<file path="src/rtl/data_memory_hs.sv">
// rtl/data_memory_hs.sv - single-port data memory with valid/ready handshake,
// wait states, byte-enable writes and out-of-range error reporting.
module data_memory_hs #(
  parameter int DATA_W      = 32,
  parameter int ADDR_W      = 5,
  parameter int DEPTH       = 32,
  parameter int WAIT_CYCLES = 2
) (
  input  logic                  i_clk,
  input  logic                  i_reset,
  input  logic                  i_req_valid,
  output logic                  o_req_ready,
  input  logic                  i_req_write,
  input  logic [ADDR_W-1:0]     i_req_addr,
  input  logic [DATA_W-1:0]     i_req_wdata,
  input  logic [DATA_W/8-1:0]   i_req_be,
  output logic                  o_rsp_valid,
  input  logic                  i_rsp_ready,
  output logic [DATA_W-1:0]     o_rsp_rdata,
  output logic                  o_rsp_err,
  output logic                  o_busy
);

  localparam int BE_W  = DATA_W / 8;
  localparam int IDX_W = (DEPTH > 1) ? $clog2(DEPTH) : 1;
  localparam logic [ADDR_W:0] DEPTH_V   = (ADDR_W + 1)'(DEPTH);
  localparam logic [7:0]      WAIT_INIT = 8'(WAIT_CYCLES);

  localparam logic [1:0] S_IDLE = 2'd0;
  localparam logic [1:0] S_WAIT = 2'd1;
  localparam logic [1:0] S_RESP = 2'd2;

  logic [1:0]        r_state;
  logic [7:0]        r_wait_cnt;
  logic              r_write;
  logic [ADDR_W-1:0] r_addr;
  logic [DATA_W-1:0] r_wdata;
  logic [BE_W-1:0]   r_be;
  logic [DATA_W-1:0] r_rdata;
  logic              r_err;

  // Contents start at zero and are deliberately outside the reset domain.
  logic [DATA_W-1:0] r_mem [DEPTH] = '{default: '0};

  logic              w_in_range;
  logic              w_access;
  logic [IDX_W-1:0]  w_idx;

  assign w_in_range = ({1'b0, r_addr} < DEPTH_V);
  assign w_access   = (r_state == S_WAIT) && (r_wait_cnt == 8'd0);
  assign w_idx      = r_addr[IDX_W-1:0];

  assign o_req_ready = (r_state == S_IDLE);
  assign o_rsp_valid = (r_state == S_RESP);
  assign o_busy      = (r_state != S_IDLE);
  assign o_rsp_rdata = r_rdata;
  assign o_rsp_err   = r_err;

  always_ff @(posedge i_clk or posedge i_reset) begin
    if (i_reset) begin
      r_state    <= S_IDLE;
      r_wait_cnt <= 8'd0;
      r_write    <= 1'b0;
      r_addr     <= '0;
      r_wdata    <= '0;
      r_be       <= '0;
      r_rdata    <= '0;
      r_err      <= 1'b0;
    end else begin
      case (r_state)
        S_IDLE: begin
          if (i_req_valid) begin
            r_write    <= i_req_write;
            r_addr     <= i_req_addr;
            r_wdata    <= i_req_wdata;
            r_be       <= i_req_be;
            r_wait_cnt <= WAIT_INIT;
            r_state    <= S_WAIT;
          end
        end
        S_WAIT: begin
          if (r_wait_cnt != 8'd0) begin
            r_wait_cnt <= r_wait_cnt - 8'd1;
          end else begin
            r_state <= S_RESP;
            if (!w_in_range) begin
              r_rdata <= '0;
              r_err   <= 1'b1;
            end else begin
              r_err   <= 1'b0;
              r_rdata <= r_write ? '0 : r_mem[w_idx];
            end
          end
        end
        S_RESP: begin
          if (i_rsp_ready) begin
            r_state <= S_IDLE;
            r_rdata <= '0;
            r_err   <= 1'b0;
          end
        end
        default: r_state <= S_IDLE;
      endcase
    end
  end

  // An async reset forces r_state to IDLE, so a pending write never commits.
  always_ff @(posedge i_clk) begin
    if (w_access && r_write && w_in_range) begin
      for (int i = 0; i < BE_W; i++) begin
        if (r_be[i]) begin
          r_mem[w_idx][8*i +: 8] <= r_wdata[8*i +: 8];
        end
      end
    end
  end

endmodule
</file>
<file path="config.mk">
export PLATFORM = ihp-sg13g2
export DESIGN_NAME = data_memory_hs
export DESIGN_NICKNAME = d
export VERILOG_FILES = /design/src/rtl/data_memory_hs.sv
export SDC_FILE = /design/constraint.sdc
export NUM_CORES = 1
export LEC_CHECK = 0
export ABC_AREA = 1
export BUFFER_PORTS_ARGS = -buffer_cell sg13g2_buf_2
export CELL_PAD_IN_SITES_DETAIL_PLACEMENT = 1
export CELL_PAD_IN_SITES_GLOBAL_PLACEMENT = 1
export CORE_AREA = 18 18 499 502
export CTS_BUF_LIST = sg13g2_buf_8
export DETAILED_ROUTE_END_ITERATION = 8
export DIE_AREA = 0 0 517 520
export GPL_TIMING_DRIVEN = 0
export PLACE_DENSITY = 0.77
export SLEW_MARGIN = 20
export SYNTH_ARGS = -nofsm -noshare
export SYNTH_HDL_FRONTEND = slang
export SYNTH_SLANG_ARGS = --single-unit
</file>
<file path="constraint.sdc">
create_clock -name i_clk -period 2.45 [get_ports i_clk]
set_clock_uncertainty 0.2 [all_clocks]
set_input_delay 0.1225 -clock i_clk [delete_from_list [all_inputs] [get_ports i_clk]]
set_output_delay 0.1225 -clock i_clk [all_outputs]
set_load 0.02 [all_outputs]
</file>
==> flow_summary.ini <==
[status]
outcome = finished with violations
violations = fanout limit, setup timing

[place]
portBuffers = 80
place_congestion = 0.524
dp_hpwl_microns = 338000

[routing]
postRouteAntennaNets = 0
drtIter0Drc = 5833
num_vias = 57600
drc = 0
dr.pass1.iters = 5
routed_wl_microns = 430000
viasPerCell = 6.64
wire_per_inst_microns = 49.6

[grt]
grt_max_degree = 17
gr-usage-metal4_pct = 4.50
overflow = 0
first_global_vias = 55400
antenna_found_initial = 5
grt_use_metal3_pct = 33.8
grt_pass1_wl_microns = 566000
grtUsageTotal_pct = 20.1
globalRoutemetal2Util_pct = 41.5
grt_busiest_layer = Metal2

[layout]
nets = 8709
syn_to_final_growth_pct = 18.5
fillers = 16000
drive_gt1_share_pct = 14.5

[power]
p_sw_mw = 19.9
pwr-share-seq_pct = 49.3
intPower_mw = 37.1
ir_drop_v = 0.0332
p_leak_nw = 6540
p_sw_share_pct = 34.9
p_clk_share_pct = 19.6
total_power_mw = 57.1
powerDensity_mw_per_mm2 = 466
p_comb_share_pct = 31.0

[logic_synthesis]
yosysTopAreaCellShare_pct = 52.5
ys_ff_latch = 1108
synth_area_leaders = dfrbpq_1, nand2_1, nand3_1
syn_area_sq_mm = 0.103
yosysSeqAreaShare_pct = 52.5
yosysMostFrequentCell = nand2_1
avgSynthCellArea_sq_um = 15.3
yosysWarningCount = 1
netlist_top_cells_count = nand2_1, nand3_1, dfrbpq_1, buf_1, nand2_2
yosys.area.top_type = dfrbpq_1
syn_inst = 6766
yosysUniqueCellTypes = 24
ys.flop_type = dfrbpq_1

[clock_network]
h-tree-depth = 5
root_buffer = buf_8
cts_max_path_buffers = 4
insertion_delay_ns = 0.51
cts_buffers = 188
cts_sinks = 1108
cts_tree = done
clk_pin_slew_worst_paths_ns = 0.04

[timing]
slew_violations = 0
final.setup.tns_ns = -1.22
fmax_mhz = 381
fin_crit_ns = 2.62
hold_viol_final = 0
fin_crit_sh_pct = 107
finalSetupViolations = 27
drv_fanout = 1
worst_pin_slew_ns = 0.585
setup_slack_ns = -0.173
slew_headroom_pct = 76.7

[job]
max_cap_viol_count = 0

[worst_setup_path]
path_class = register to register
crit_slowest_cell = buf_1
worstSetupEndpointType = register
crit_top_cell = buf_2
cp.depth = 13
worstPathCellList = inv_1 > nor2_1 > buf_2 > buf_2 > buf_4 > inv_2 > nor2_1 > buf_2 > buf_2 > buf_1 > buf_2 > nand3_1 > nand2_1
worst-path-buf-inv = 9
critical_path.startpoint_type = register
crit_required_ns = 2.62
cp_data_arrival_time_ns = 2.79
critPathMaxFanout = 8
r2r.worst_path.cells = 13
path_delay_family = buffers and inverters
max_stage_delay_ns = 0.34

[min_path]
hold_depth = 4
hold_class = primary input to register

[floorplanning]
n_tap_cell = 0
ios = 82
start_util_pct = 44.8
die-width_microns = 517
rows = 127
die_area_sq_mm = 0.269
core_area_sq_mm = 0.231
die_h_microns = 520
[state kept, by name, indices dropped and copies added (netlist names)]
signal	flops
r_wait_cnt	8
r_state	2
r_mem	1024
r_be	4
o_rsp_rdata	32
r_addr	5
r_write	1
r_wdata	32
[routing by layer]
metal   wire length, microns  part of all wire [%]
Metal2                175000                    41
Metal4                 49100                    11
Metal3                197000                    46
Metal5                  9900                   2.3
[cell usage in the layout (no fill, tap or decap), drive strengths merged, types with 3 or more instances in the layout]
cell type,n
nand2,2800
buf,1511
nand3,1185
dfrbpq,1108
tiehi,1024
a22oi,289
a21oi,238
nor2b,227
nor2,117
dlygate4sd3,85
inv,34
mux2,32
nor3,13
o21ai,6
nand2b,3
[stage by stage]
stage / hold slack (ns) / instances / setup slack (ns) / instance area [sq um] / util [%]
floorplan: 0.0366 / 7789 / 0.465 / 111000 / -
global placement: 0.0731 / 7869 / -0.915 / 112000 / 48.4
detailed placement: 0.0760 / 8381 / -0.873 / 115000 / 50.0
CTS: 0.00781 / 8664 / 0.000300 / 122000 / 52.8
global route: 0.0280 / 8675 / -0.0340 / 123000 / 53.1
finish: 0.0656 / 8676 / -0.173 / 123000 / 53.1
[path summary, 6_finish.rpt]
kind,slack (ns),end,startpoint
setup / recovery,-0.17,r_mem[29][7],r_addr[0]
hold / removal,0.07,r_be[0],i_req_be[0]
setup reg to reg,-0.17,r_mem[29][7],r_addr[0]
hold reg to reg,0.09,r_mem[15][19],r_mem[15][19]
max in group asynchronous,0.62,o_rsp_rdata[2],i_reset
min in group asynchronous,0.15,r_state[1],i_reset
[cell families after synthesis]
| family | after synthesis | synth area share [%] |
|---|---|---|
| flip-flops | 1108 | 52.5 |
| other | 2 | 0.0140 |
| AO/OA/AOI/OAI | 534 | 5.18 |
| buffers and inverters | 744 | 7.50 |
| multiplexers | 32 | 0.561 |
| AND/OR/NAND/NOR | 4346 | 34.2 |
[layout make-up]
| type | count | area (sq um) | share of cell area (%) |
|---|---|---|---|
| flip-flops and latches | 1108 | 54300 | 44.3 |
| multi-input cells | 4912 | 41400 | 33.8 |
| plain buffers | 713 | 7760 | 6.33 |
| tie cells | 1025 | 7440 | 6.07 |
| repair buffers | 684 | 6810 | 5.56 |
| clock buffers | 199 | 4690 | 3.83 |
| inverters | 31 | 176 | 0.144 |
| clock inverters | 3 | 18.1 | 0.0148 |
| diodes | 1 | 5.44 | 0.00444 |
[worst min-delay path, cell delays in order]
cell and delay [ns]:
dlygate4sd3_1 0.35, buf_2 0.07, nor2_1 0.09, a21oi_1 0.06
[power groups by stage]
| stage | Sequential [mW] | Clock, mW | Combinational [mW] |
|---|---|---|---|
| global placement | 28.3 | 0 | 13.7 |
| CTS | 28.1 | 11.0 | 16.4 |
| global route | 28.3 | 11.6 | 18.0 |
| detailed placement | 28.4 | 0 | 16.1 |
| floorplan | 28.2 | 0 | 6.08 |
| finish | 28.2 | 11.2 | 17.7 |
[timing repair]
item,4_1_cts,5_1_grt
setup buffers,0,7
hold buffers,81,4
gates resized for setup,186,217
gates cloned,0,0
pin swaps,2,3
endpoints found under the setup margin,837,776
endpoints found under the hold margin,48,4
No activity file was read; power rests on OpenSTA's default activity.
